[src/rtl/video_timing_pkg.sv]
// rtl/video_timing_pkg.sv - default video timing values and helpers shared by the sync generator and renderers
package video_timing_pkg;

    // Default 256x240 timing. The borders and sync widths add up to 309 clocks per line and 262 lines per frame.
    localparam int DEF_H_DISPLAY = 256;
    localparam int DEF_H_BACK    = 23;
    localparam int DEF_H_FRONT   = 7;
    localparam int DEF_H_SYNC    = 23;
    localparam int DEF_V_DISPLAY = 240;
    localparam int DEF_V_TOP     = 5;
    localparam int DEF_V_BOTTOM  = 14;
    localparam int DEF_V_SYNC    = 3;

    localparam int POS_W = 9;

    typedef logic [POS_W-1:0] pos_t;

    // Returns 1 when pos lies in the closed range [lo, hi].
    function automatic logic in_window(input pos_t pos, input pos_t lo, input pos_t hi);
        return (pos >= lo) && (pos <= hi);
    endfunction

endpackage

[src/rtl/mod_counter.sv]
// rtl/mod_counter.sv - enabled counter that wraps from MAX back to 0
// Ports: clk, rst_n (async, active-low), en (count when high), count (current value).
module mod_counter #(
    parameter int               WIDTH = 9,
    parameter logic [WIDTH-1:0] MAX   = '1
) (
    input  logic             clk,
    input  logic             rst_n,
    input  logic             en,
    output logic [WIDTH-1:0] count
);

    always_ff @(posedge clk or negedge rst_n) begin
        if (!rst_n) begin
            count <= '0;
        end else if (en) begin
            count <= (count == MAX) ? '0 : count + WIDTH'(1);
        end
    end

endmodule

[src/rtl/hvsync_generator.sv]
// rtl/hvsync_generator.sv - horizontal/vertical sync and beam position generator
// Ports: clk (pixel clock), reset (async, active-low), hsync/vsync (registered, active-high),
// display_on (combinational visible-area flag), hpos/vpos (9-bit beam column/line).
module hvsync_generator
    import video_timing_pkg::*;
#(
    parameter int H_DISPLAY = DEF_H_DISPLAY,
    parameter int H_BACK    = DEF_H_BACK,
    parameter int H_FRONT   = DEF_H_FRONT,
    parameter int H_SYNC    = DEF_H_SYNC,
    parameter int V_DISPLAY = DEF_V_DISPLAY,
    parameter int V_TOP     = DEF_V_TOP,
    parameter int V_BOTTOM  = DEF_V_BOTTOM,
    parameter int V_SYNC    = DEF_V_SYNC
) (
    input  logic clk,
    input  logic reset,
    output logic hsync,
    output logic vsync,
    output logic display_on,
    output pos_t hpos,
    output pos_t vpos
);

    localparam pos_t H_VIS        = pos_t'(H_DISPLAY);
    localparam pos_t H_SYNC_START = pos_t'(H_DISPLAY + H_FRONT);
    localparam pos_t H_SYNC_END   = pos_t'(H_DISPLAY + H_FRONT + H_SYNC - 1);
    localparam pos_t H_MAX        = pos_t'(H_DISPLAY + H_BACK + H_FRONT + H_SYNC - 1);
    localparam pos_t V_VIS        = pos_t'(V_DISPLAY);
    localparam pos_t V_SYNC_START = pos_t'(V_DISPLAY + V_BOTTOM);
    localparam pos_t V_SYNC_END   = pos_t'(V_DISPLAY + V_BOTTOM + V_SYNC - 1);
    localparam pos_t V_MAX        = pos_t'(V_DISPLAY + V_TOP + V_BOTTOM + V_SYNC - 1);

    logic h_wrap;

    // The line counter advances only on the edge where the pixel counter wraps.
    assign h_wrap = (hpos == H_MAX);

    mod_counter #(.WIDTH(POS_W), .MAX(H_MAX)) u_h_counter (
        .clk   (clk),
        .rst_n (reset),
        .en    (1'b1),
        .count (hpos)
    );

    mod_counter #(.WIDTH(POS_W), .MAX(V_MAX)) u_v_counter (
        .clk   (clk),
        .rst_n (reset),
        .en    (h_wrap),
        .count (vpos)
    );

    // Syncs sample the pre-edge position, so each pulse trails its window by one clock.
    always_ff @(posedge clk or negedge reset) begin
        if (!reset) begin
            hsync <= 1'b0;
            vsync <= 1'b0;
        end else begin
            hsync <= in_window(hpos, H_SYNC_START, H_SYNC_END);
            vsync <= in_window(vpos, V_SYNC_START, V_SYNC_END);
        end
    end

    assign display_on = (hpos < H_VIS) && (vpos < V_VIS);

endmodule

[config.mk]
export PLATFORM = ihp-sg13g2
export DESIGN_NAME = hvsync_generator
export DESIGN_NICKNAME = d
export VERILOG_FILES = /design/src/rtl/video_timing_pkg.sv /design/src/rtl/mod_counter.sv /design/src/rtl/hvsync_generator.sv
export SDC_FILE = /design/constraint.sdc
export NUM_CORES = 1
export LEC_CHECK = 0
export ABC_CLOCK_PERIOD_IN_PS = 1330
export BUFFER_PORTS_ARGS = -buffer_cell sg13g2_buf_2
export CORE_AREA = 35 35 98 101
export CTS_BUF_LIST = sg13g2_buf_4 sg13g2_buf_8 sg13g2_buf_16
export CTS_CLUSTER_DIAMETER = 80
export DETAILED_ROUTE_END_ITERATION = 8
export DIE_AREA = 0 0 133 136
export GPL_ROUTABILITY_DRIVEN = 0
export GPL_TIMING_DRIVEN = 0
export PLACE_DENSITY = 0.75
export SYNTH_ARGS = -nofsm -noshare
export SYNTH_HDL_FRONTEND = slang
export SYNTH_SLANG_ARGS = --single-unit
[constraint.sdc]
create_clock -name clk -period 1.33 [get_ports clk]
set_input_delay 0.0665 -clock clk [delete_from_list [all_inputs] [get_ports clk]]
set_output_delay 0.0665 -clock clk [all_outputs]
set_load 0.005 [all_outputs]
Yosys cells after proc, flatten, opt, wreduce, memory -nomap -nowiden

Cells that the tools add are included.

Register bits after elaboration: 20
Output and inout bits: 21

Add/subtract/negate cells: 2
$lt $le $gt $ge: 6
Reductions and logical operators: 3
Muxes and demuxes: 2
Eq/ne operators: 2

Operators with widths:

| operator              | count |
|---|---|
| $add A9 B1 Y9 const B | 2 |
| $eq A9 B9 Y1 const B  | 2 |
| $le A9 B9 Y1 const B  | 2 |
| $mux W9               | 2 |
| $ge A9 B8 Y1 const B  | 1 |
| $ge A9 B9 Y1 const B  | 1 |
| $lt A9 B8 Y1 const B  | 1 |
| $lt A9 B9 Y1 const B  | 1 |
| $logic_and A1 B1 Y1   | 3 |

Depth between registers and ports, before layout

Gate-level depths: netlist of run 1.

Depth in word-level cells: 2
Gate-level depth with buffers: 4

Cells and area by module

Synthesis of run 1 repeated with hierarchy kept, for this count alone.

Cells, all modules: 99
Area total of the unflattened synthesis: 1843.4 sq um

Modules (own cells, without submodules):

| module                    | sequential area each (sq um) | cells each | instances | area each (sq um) |
|---|---|---|---|---|
| mod_counter (u_v_counter) | 440.9                        | 37         | 1         | 782.0 |
| mod_counter (u_h_counter) | 440.9                        | 39         | 1         | 763.9 |
| hvsync_generator          | 98.0                         | 23         | 1         | 297.6 |

Worst setup path after synthesis of run 1

Ideal clock, no wire load.

Path kind: register -> register
From: reg u_h_counter.count[2]
To: reg u_v_counter.count[3]
Clock period less this slack: 1.074 ns
Path buffers: 0
Slack: 0.256 ns
Arrival time: 0.949 ns
Required time: 1.205 ns
Library setup time: 0.125 ns
Cell stages (with the launch flop): 5
Path through: dfrbpq_1 > nor2b_2 > nand4_1 > nor4_1 > xor2_1

Word-level cells in the longest chain between the ends: 1

RTL lines:

| item                   | line                   | source |
|---|---|---|
| from (decl)            | mod_counter.sv:10      | `output logic [WIDTH-1:0] count` |
| from (signal assigned) | mod_counter.sv:17      | `count <= (count == MAX) ? '0 : count + WIDTH'(1);` |
| $eq A9 B9 Y1           | hvsync_generator.sv:37 | `assign h_wrap = (hpos == H_MAX);` |
| to (signal assigned)   | mod_counter.sv:17      |  |
| to (decl)              | mod_counter.sv:10      |  |

No other way between the ends.
A chain may end at the register's enable or synchronous reset.

Worst setup path in the final report of run 1

Same ends and word-level chain as after synthesis.

==> run_results.csv, run 1 <==
group,metric,value,unit
setup_path,path_cells,"nor2b_2, nand4_1, nor4_1, xor2_1",
setup_path,crit_path_max_incr_delay,0.35,ns
route,detail-route-antenna-nets,0,
timing,hold_violations,0,
hold_path,hold_path_class,"in2async",
logic_synthesis,synth.largest_area_cell,"dfrbpq_1",
cts,htree_levels,2,
placement,pre_cts_ws,0.115,ns
logic_synthesis,synth_comb_area_leader,"simple AND/OR/NAND/NOR gates",
timing,drv_fanout,0,
setup_path,worstPathRequired,1.39,ns
timing,rsz0062_at_grt,"false",
cells_and_area,drive_gt1_frac,0.242,
logic_synthesis,synth_area_leaders,"dfrbpq_1 (55%), xor2_1 (5.7%), xnor2_1 (4.9%)",
power,vdd_ir_drop_max,4.62,mV
timing,fin_crit,1.26,ns
global_route,grt_pass1_vias,836,
setup_path,cpLargestDelayFamily,"simple AND/OR/NAND/NOR gates",
logic_synthesis,ys_dominant_reg_cell,"dfrbpq_1",
power,power_leakage,116,nW
logic_synthesis,netlist-cell-type-count,24,
power,cellPowerDensity,512,nW/um^2
logic_synthesis,synthMuxAreaShare,0.0203,
logic_synthesis,synth_nets,99,
power,switching_share,0.122,
route,drtIter0Drc,34,
timing,final-setup-viol-count,0,
flow_run,cap_violations,0,
route,drc,0,
cts,cts_buffer_depth,2,
placement,hpwlAfterDp,2.87,mm
timing,fin_setup_tns,0,ns
logic_synthesis,syn_area,1790,um^2
logic_synthesis,netlist.area_leader.share,0.547,
floorplan,ios,23,
floorplan,num_rows,16,
logic_synthesis,netlist_top_cells_count,"dfrbpq_1 (20), nor2_1 (11), xor2_1 (7)",
power,pwr-share-comb,0.010,
logic_synthesis,synth_xor_area_frac,0.105,
timing,tightestPinTransition,0.380,ns
logic_synthesis,synthCells,97,
setup_path,worstPathMaxFanout,7,
timing,skew,0.00198,ns
logic_synthesis,synth_seq_cells,20,
global_route,antenna_found_initial,0,
setup_path,start_kind,"flip-flop",
cells_and_area,finalNetCount,132,
logic_synthesis,synthSimpleGateAreaFrac,0.271,
route,drt-vias-per-instance,6.26,
setup_path,critPathKind,"reg2reg",
cells_and_area,diodes,0,
cts,path_clk_slew,0.04,ns
setup_path,slowest_stage,"nand4_1",
route,wirelength,3.61,mm
route,routed-via-count,801,
global_route,track_usage,0.0286,
cts,cts_inserted_buffers,5,
setup_path,worstSetupEndpointType,"flip-flop",
logic_synthesis,ys_seq_area_frac,0.547,
cts,cts-root-buf,"buf_4",
logic_synthesis,synth-compound-area-share,0.0385,
global_route,grt-ovfl-total,0,
route,wl_per_cell,28.2,um
floorplan,dieArea,18100,um^2
timing,fmax,794,MHz
power,seqPwrFrac,0.747,
timing,final_max_slew_viol_count,0,
logic_synthesis,synth.avg_cell_area,18.5,um^2
power,clkPwrFrac,0.243,
timing,slew_headroom,0.848,
cells_and_area,syn2layout_area_growth,16.8,%
power,internal_power,0.940,mW
timing,period_share,0.948,
global_route,grt_max_degree,9,
power,p_switching,0.131,mW
setup_path,worst-path-buf-inv,0,
setup_path,crit_start,"u_h_counter.count[2]",
cells_and_area,multi_input_area,778,um^2
floorplan,start_util,0.471,
cts,insertion_delay,0.19,ns
floorplan,core,3800,um^2
cts,postCtsSetupRepairBufs,0,
placement,port_buffers,22,
timing,finalWorstSetupSlack,0.0698,ns
logic_synthesis,yosys_warnings,1,
setup_path,crit_arrival,1.32,ns
cells_and_area,fillers,216,
cts,cts_sinks,20,
floorplan,die_w,133,um
floorplan,nWellTaps,0,
cells_and_area,register_area,980,um^2
floorplan,die_h,136,um
outcome,status,"complete, no violations",
logic_synthesis,synth.most_common_cell,"dfrbpq_1",
global_route,grt_pass1_wl,5.57,mm
cts,hold_buffers,0,
cts,cts-resized-gates,0,
route,drtPass1Iterations,4,
setup_path,r2r-start,"u_h_counter.count[2]",
cts,cts_tree,"done",
## logic make-up after synthesis
group / count (synthesis)
XOR/XNOR: 13
AND/OR/NAND/NOR: 49
buffers and inverters: 6
multiplexers: 2
AO/OA/AOI/OAI: 7
flip-flops: 20
## per-layer routing
metal | share of wire | wire [um] | up-vias | GRT usage
Metal1 | - | - | 424 | -
Metal4 | 0.018 | 64 | 0 | 0
Metal2 | 0.51 | 1850 | 360 | 0.0659
Metal3 | 0.47 | 1690 | 17 | 0.0502
Metal5 | 0 | 0 | - | 0
## power by group through the flow
stage / clock [mW] / sequential, mW / combinational [mW]
global placement: 0 / 0.809 / 0.00813
finish: 0.261 / 0.800 / 0.0106
global route: 0.288 / 0.799 / 0.0120
CTS: 0.267 / 0.800 / 0.0110
detailed placement: 0 / 0.809 / 0.0110
floorplan: 0 / 0.810 / 0.00000955
## state kept, by name, summed over array words and instances (netlist names)
| name | flops |
|---|---|
| u_v_counter.count | 9 |
| vsync | 1 |
| hsync | 1 |
| u_h_counter.count | 9 |
## layout make-up
cell class / instances / share of cell area
Sequential cell: 20 / 0.468
Multi-Input combinational cell: 71 / 0.372
Timing Repair Buffer: 26 / 0.109
Clock buffer: 5 / 0.0347
Inverter: 6 / 0.0156
## through the flow
step	utilization	area (um^2)	instances	total power [mW]	hold WS, ns
6_report	0.550	2090	128	1.07	0.252
2_1_floorplan	-	1790	97	0.810	0.164
5_1_grt	0.550	2090	128	1.10	0.270
3_5_place_dp	0.531	2020	123	0.820	0.288
3_3_place_gp	0.523	1990	119	0.817	0.288
4_1_cts	0.550	2090	128	1.08	0.254
## worst reg2reg max path: stages (launching register included)
cell	delay, ns
dfrbpq_1	0.25
nor2b_2	0.15
nand4_1	0.35
nor4_1	0.24
xor2_1	0.15
## cell usage in the layout (no fill, tap or decap), types with 2 or more instances in the layout
cell	instances
and2_1	2
a21oi_1	3
nor4_1	4
and4_1	4
nor2_2	2
buf_1	4
or4_1	2
nand2_1	5
xor2_1	7
nand4_1	6
buf_2	22
nand3_1	4
mux2_1	2
o21ai_1	2
or2_1	2
xnor2_1	6
nor3_1	3
nor2_1	11
dfrbpq_1	20
inv_1	6
buf_4	5
## worst paths after layout
| kind | endpoint | slack [ns] | cells past startpoint |
|---|---|---|---|
| worst max register to register | u_v_counter.count[3] | 0.07 | 4 |
| min in group clk | u_v_counter.count[6] | 0.30 | 1 |
| worst min register to register | u_v_counter.count[6] | 0.30 | 1 |
| max in group asynchronous | u_v_counter.count[3] | 0.78 | 3 |
| worst max-delay path | u_v_counter.count[3] | 0.07 | 4 |
| worst min-delay path | u_v_counter.count[8] | 0.25 | 2 |
Power figures use the tool's default switching activity.
==> inputs of run 2 (changes only) <==
--- a/config.mk
+++ b/config.mk
@@ -5,6 +5,7 @@
 export SDC_FILE = /design/constraint.sdc
 export NUM_CORES = 1
 export LEC_CHECK = 0
+export ABC_AREA = 1
 export ABC_CLOCK_PERIOD_IN_PS = 1330
 export BUFFER_PORTS_ARGS = -buffer_cell sg13g2_buf_2
 export CORE_AREA = 35 35 98 101
@@ -14,7 +15,7 @@
 export DIE_AREA = 0 0 133 136
 export GPL_ROUTABILITY_DRIVEN = 0
 export GPL_TIMING_DRIVEN = 0
-export PLACE_DENSITY = 0.75
+export PLACE_DENSITY = 0.77
 export SYNTH_ARGS = -nofsm -noshare
 export SYNTH_HDL_FRONTEND = slang
 export SYNTH_SLANG_ARGS = --single-unit
==> run_results.csv, run 2 <==
group,metric,value,unit
power,internal_power,0.940,mW
floorplan,num_rows,16,
timing,slew_headroom,0.908,
cts,cts_tree,"done",
timing,final_max_slew_viol_count,0,
floorplan,ios,23,
logic_synthesis,synth_seq_cells,20,
cts,cts_buffer_depth,2,
setup_path,crit_path_max_incr_delay,0.23,ns
logic_synthesis,ys_dominant_reg_cell,"dfrbpq_1",
global_route,grt_max_degree,9,
setup_path,slowest_stage,"dfrbpq_1",
setup_path,path_cells,"nor2_1, nand3b_1, nor2b_2, buf_8, buf_1, nand2_1, o21ai_1",
global_route,metal3_usage,0.0469,
setup_path,crit_arrival,1.25,ns
power,power_leakage,112,nW
global_route,grt-ovfl-total,0,
route,wirelength,3.67,mm
logic_synthesis,ys_seq_area_frac,0.526,
floorplan,die_w,133,um
cts,htree_levels,2,
cells_and_area,top_regs,"u_h_counter.count x9, u_v_counter.count x9",
cts,cts-root-buf,"buf_4",
floorplan,die_h,136,um
setup_path,worst-path-buf-inv,2,
timing,skew,0.00368,ns
timing,final-setup-viol-count,0,
logic_synthesis,synth_area_leaders,"dfrbpq_1 (53%), nand2_1 (9.0%), nor2_1 (5.8%)",
logic_synthesis,synthCells,121,
floorplan,nWellTaps,0,
setup_path,cpLargestDelayFamily,"simple AND/OR/NAND/NOR gates",
global_route,grt.busiest_layer,"Metal2",
timing,drv_fanout,0,
power,vdd_ir_drop_max,6.92,mV
logic_synthesis,synth.largest_area_cell,"dfrbpq_1",
timing,fin_crit,1.19,ns
timing,hold_violations,0,
route,drtIter0Drc,29,
global_route,track_usage,0.0284,
route,drtPass1Iterations,3,
cts,postCtsSetupRepairBufs,0,
power,p_switching,0.137,mW
placement,pre_cts_ws,0.151,ns
logic_synthesis,synth_nets,123,
outcome,status,"complete, no violations",
logic_synthesis,netlist-cell-type-count,16,
floorplan,dieArea,18100,um^2
cells_and_area,fillers,214,
timing,finalWorstSetupSlack,0.143,ns
placement,hpwlAfterDp,3.00,mm
flow_run,cap_violations,0,
floorplan,start_util,0.490,
global_route,grt_use_metal2,0.0695,
cts,cts-resized-gates,0,
cts,path_clk_slew,0.04,ns
global_route,antenna_found_initial,0,
floorplan,core,3800,um^2
power,clkPwrFrac,0.248,
cells_and_area,syn2layout_area_growth,16.2,%
route,drt-vias-per-instance,5.59,
timing,rsz0062_at_grt,"false",
placement,port_buffers,22,
logic_synthesis,synth.avg_cell_area,15.4,um^2
timing,fmax,843,MHz
cts,hold_buffers,0,
logic_synthesis,netlist_top_cells_count,"nand2_1 (23), dfrbpq_1 (20), inv_1 (15), nor2_1 (15), nor3_1 (11)",
setup_path,worstPathRequired,1.39,ns
logic_synthesis,synth.most_common_cell,"nand2_1",
power,cellPowerDensity,498,nW/um^2
cells_and_area,drive_gt1_frac,0.204,
route,detail-route-antenna-nets,0,
cts,insertion_delay,0.19,ns
logic_synthesis,syn_area,1860,um^2
cells_and_area,diodes,0,
route,routed-via-count,850,
cells_and_area,final_common_cell,"nand2_1",
global_route,grt_use_metal4,0,
power,seqPwrFrac,0.743,
cts,cts_sinks,20,
route,drc,0,
hold_path,hold_path_class,"in2async",
setup_path,worstSetupEndpointType,"flip-flop",
logic_synthesis,netlist.area_leader.share,0.526,
setup_path,critPathKind,"reg2reg",
setup_path,start_kind,"flip-flop",
global_route,grt_pass1_vias,837,
global_route,grt_pass1_wl,5.47,mm
cells_and_area,fin_util,0.569,
power,pwr-share-comb,0.009,
timing,fin_setup_tns,0,ns
timing,period_share,0.892,
cells_and_area,finalNetCount,156,
route,wl_per_cell,24.1,um
cells_and_area,final_cell_mix,"nand2_1 (23), buf_2 (22), dfrbpq_1 (20)",
cts,cts_inserted_buffers,5,
timing,tightestPinTransition,0.230,ns
logic_synthesis,yosys_warnings,1,
power,switching_share,0.127,
setup_path,worstPathMaxFanout,8,
[run 2: changes by cell type after synthesis, moves of 4 or more]
cell / delta
nor3_1: +8
nor4_1: -4
xor2_1: -5
nor2_1: +4
o21ai_1: +4
and4_1: -4
inv_1: +9
nand3_1: +5
nand2_1: +18
[run 2: power groups by stage]
| stage | logic (mW) | registers, mW | clock network (mW) |
|---|---|---|---|
| floorplan | 0.0000108 | 0.810 | 0 |
| global placement | 0.00808 | 0.809 | 0 |
| detailed placement | 0.0108 | 0.809 | 0 |
| CTS | 0.0108 | 0.800 | 0.276 |
| global route | 0.0115 | 0.799 | 0.293 |
| finish | 0.0102 | 0.800 | 0.267 |
[run 2: final timing paths]
path                                   endpoint                 start  depth (start not counted)  slack [ns]
min in group clk           u_h_counter.count[0]  u_h_counter.count[0]                          1        0.31
setup reg to reg           u_v_counter.count[3]  u_h_counter.count[6]                          7        0.14
hold reg to reg            u_h_counter.count[0]  u_h_counter.count[0]                          1        0.31
max in group asynchronous  u_h_counter.count[2]                 reset                          3        0.81
setup / recovery           u_v_counter.count[3]  u_h_counter.count[6]                          7        0.14
hold / removal             u_h_counter.count[7]                 reset                          2        0.21
[run 2: per-layer routing]
| metal | wire [um] | share of wire |
|---|---|---|
| Metal2 | 1990 | 0.54 |
| Metal3 | 1650 | 0.45 |
| Metal4 | 23 | 0.0063 |
| Metal5 | 0 | 0 |
[run 2: logic make-up (layout without fill, tap and decap cells)]
family                    Yosys count  in the layout  share of synthesized area
AOI/OAI and AO/OA                   8              8                     0.0390
xor gates and xnor gates            9              9                     0.0702
buffers and inverters              16             47                     0.0565
DFF                                20             20                      0.526
and+or+nand+nor                    68             68                      0.308
[run 2: per-stage QoR]
| stage | hold WS [ns] | power, mW | std cells | instance area [um^2] |
|---|---|---|---|---|
| after floorplan | 0.164 | 0.810 | 121 | 1860 |
| after global placement | 0.290 | 0.817 | 143 | 2060 |
| after detailed placement | 0.296 | 0.820 | 147 | 2090 |
| after CTS | 0.219 | 1.09 | 152 | 2160 |
| after global routing | 0.228 | 1.10 | 152 | 2160 |
| final | 0.214 | 1.08 | 152 | 2160 |
[run 2: layout make-up]
cell class / count / area [um^2] / area share
Sequential cell: 20 / 980 / 0.453
Buffer: 1 / 23.6 / 0.0109
Timing Repair Buffer: 26 / 229 / 0.106
Inverter: 15 / 81.6 / 0.0378
Multi-Input combinational cell: 85 / 777 / 0.359
Clock buffer: 5 / 72.6 / 0.0336
==> inputs of run 3 (changes only) <==
--- a/config.mk
+++ b/config.mk
@@ -16,6 +16,7 @@
 export GPL_ROUTABILITY_DRIVEN = 0
 export GPL_TIMING_DRIVEN = 0
 export PLACE_DENSITY = 0.77
+export RECOVER_POWER = 100
 export SYNTH_ARGS = -nofsm -noshare
 export SYNTH_HDL_FRONTEND = slang
 export SYNTH_SLANG_ARGS = --single-unit
==> run_results.csv, run 3 (synthesis gave the netlist of run 2 again) <==
group,metric,value,unit
timing,slew_headroom,0.866,
route,drc,0,
global_route,metal3_usage,0.0469,
setup_path,worstPathRequired,1.41,ns
hold_path,hold_path_class,"in2async",
route,routed-via-count,861,
power,power,1.08,mW
setup_path,worstPathMaxFanout,6,
cells_and_area,syn2layout_area_growth,13.7,%
timing,hold_violations,0,
flow_run,cap_violations,0,
cts,cts-resized-gates,0,
global_route,antenna_found_initial,0,
timing,rsz0062_at_grt,"false",
global_route,track_usage,0.0284,
floorplan,core,3800,um^2
cts,htree_levels,2,
cells_and_area,top_regs,"u_h_counter.count x9, u_v_counter.count x9",
setup_path,r2r-start,"u_h_counter.count[2]",
floorplan,dieArea,18100,um^2
placement,pre_cts_ws,0.151,ns
cts,cts_buffer_depth,2,
global_route,grt.busiest_layer,"Metal2",
route,drtIter0Drc,28,
cts,cts_inserted_buffers,5,
cts,cts-root-buf,"buf_4",
power,vdd_ir_drop_max,7.14,mV
cells_and_area,fin_util,0.557,
cts,postCtsSetupRepairBufs,0,
floorplan,ios,23,
timing,final_max_slew_viol_count,0,
timing,tightestPinTransition,0.336,ns
cts,cts_tree,"done",
timing,skew,0.00350,ns
outcome,status,"complete, no violations",
floorplan,start_util,0.490,
cells_and_area,final_common_cell,"buf_1",
placement,dp_cells,147,
route,drt-vias-per-instance,5.66,
cts,cts_sinks,20,
cells_and_area,diodes,0,
power,cellPowerDensity,509,nW/um^2
floorplan,nWellTaps,0,
global_route,grt_use_metal2,0.0695,
cts,hold_buffers,0,
route,metal3_length,1.67,mm
timing,fmax,840,MHz
timing,finalWorstSetupSlack,0.140,ns
route,wirelength,3.64,mm
setup_path,start_kind,"flip-flop",
placement,port_buffers,22,
setup_path,worstSetupEndpointType,"flip-flop",
floorplan,num_rows,16,
route,drtPass1Iterations,4,
floorplan,die_h,136,um
power,power_leakage,112,nW
cells_and_area,multi_input_area,769,um^2
route,detail-route-antenna-nets,0,
timing,period_share,0.895,
setup_path,crit_start,"u_h_counter.count[2]",
setup_path,reg2reg_slack,0.14,ns
timing,final-setup-viol-count,0,
global_route,grt_pass1_wl,5.47,mm
cells_and_area,fillers,223,
cells_and_area,fin_area,2120,um^2
timing,holdWs,0.212,ns
setup_path,crit_arrival,1.27,ns
cells_and_area,finalNetCount,156,
global_route,grt-ovfl-total,0,
route,metal4_length,20,um
cells_and_area,final_cell_mix,"buf_1 (25), nand2_1 (23), dfrbpq_1 (20)",
route,wl_per_cell,23.9,um
cts,insertion_delay,0.19,ns
floorplan,die_w,133,um
global_route,grt_use_metal4,0,
global_route,grt_pass1_vias,837,
cells_and_area,instances_no_fill,152,
timing,fin_crit,1.19,ns
placement,place_area,2090,um^2
setup_path,r2r_cells,5,
cells_and_area,drive_gt1_frac,0.0592,
setup_path,critPathKind,"reg2reg",
timing,fin_setup_tns,0,ns
cells_and_area,register_area,980,um^2
setup_path,r2r-end,"u_h_counter.count[8]",
placement,hpwlAfterDp,3.00,mm
global_route,grt_max_degree,9,
cts,path_clk_slew,0.04,ns
timing,drv_fanout,0,
route,wl_metal2,1.95,mm
## run 3: cell count changes in the layout (fill, tap and decap cells not counted)
cell / change
buf_2: -21
nor3_2: -1
buf_1: +21
nor3_1: +1
## run 3: layout make-up
| type | instances | area share |
|---|---|---|
| Buffer | 1 | 0.0111 |
| Multi-Input combinational cell | 85 | 0.363 |
| Sequential cell | 20 | 0.463 |
| Clock buffer | 5 | 0.0343 |
| Inverter | 15 | 0.0386 |
| Timing Repair Buffer | 26 | 0.0900 |
## run 3: routing by layer
metal / vias up / share of wire
Metal4: 0 / 0.0055
Metal1: 476 / -
Metal3: 10 / 0.46
Metal2: 375 / 0.54
Metal5: - / 0
## run 3: power breakdown
group,total [mW],internal (mW),switching [mW]
sequential,0.800,0.800,0
combinational,0.0103,0.00206,0.00817
clock,0.267,0.138,0.129
## run 3: how the worst max path moves through the flow
stage	to	slack, ns	cells after the start
after floorplan	u_h_counter.count[8]	0.44	5
after global placement	u_h_counter.count[8]	0.31	5
after detailed placement	u_v_counter.count[3]	0.15	7
after CTS	u_v_counter.count[3]	0.13	7
after global routing	u_h_counter.count[8]	0.02	5
final	u_h_counter.count[8]	0.14	5
## run 3: critical path, stage by stage, from the launching register on
cell and delay (ns):
dfrbpq_1 0.23, nand3_1 0.18, nor3_1 0.33, nand3_1 0.18, nand2_1 0.06, nor2b_2 0.10
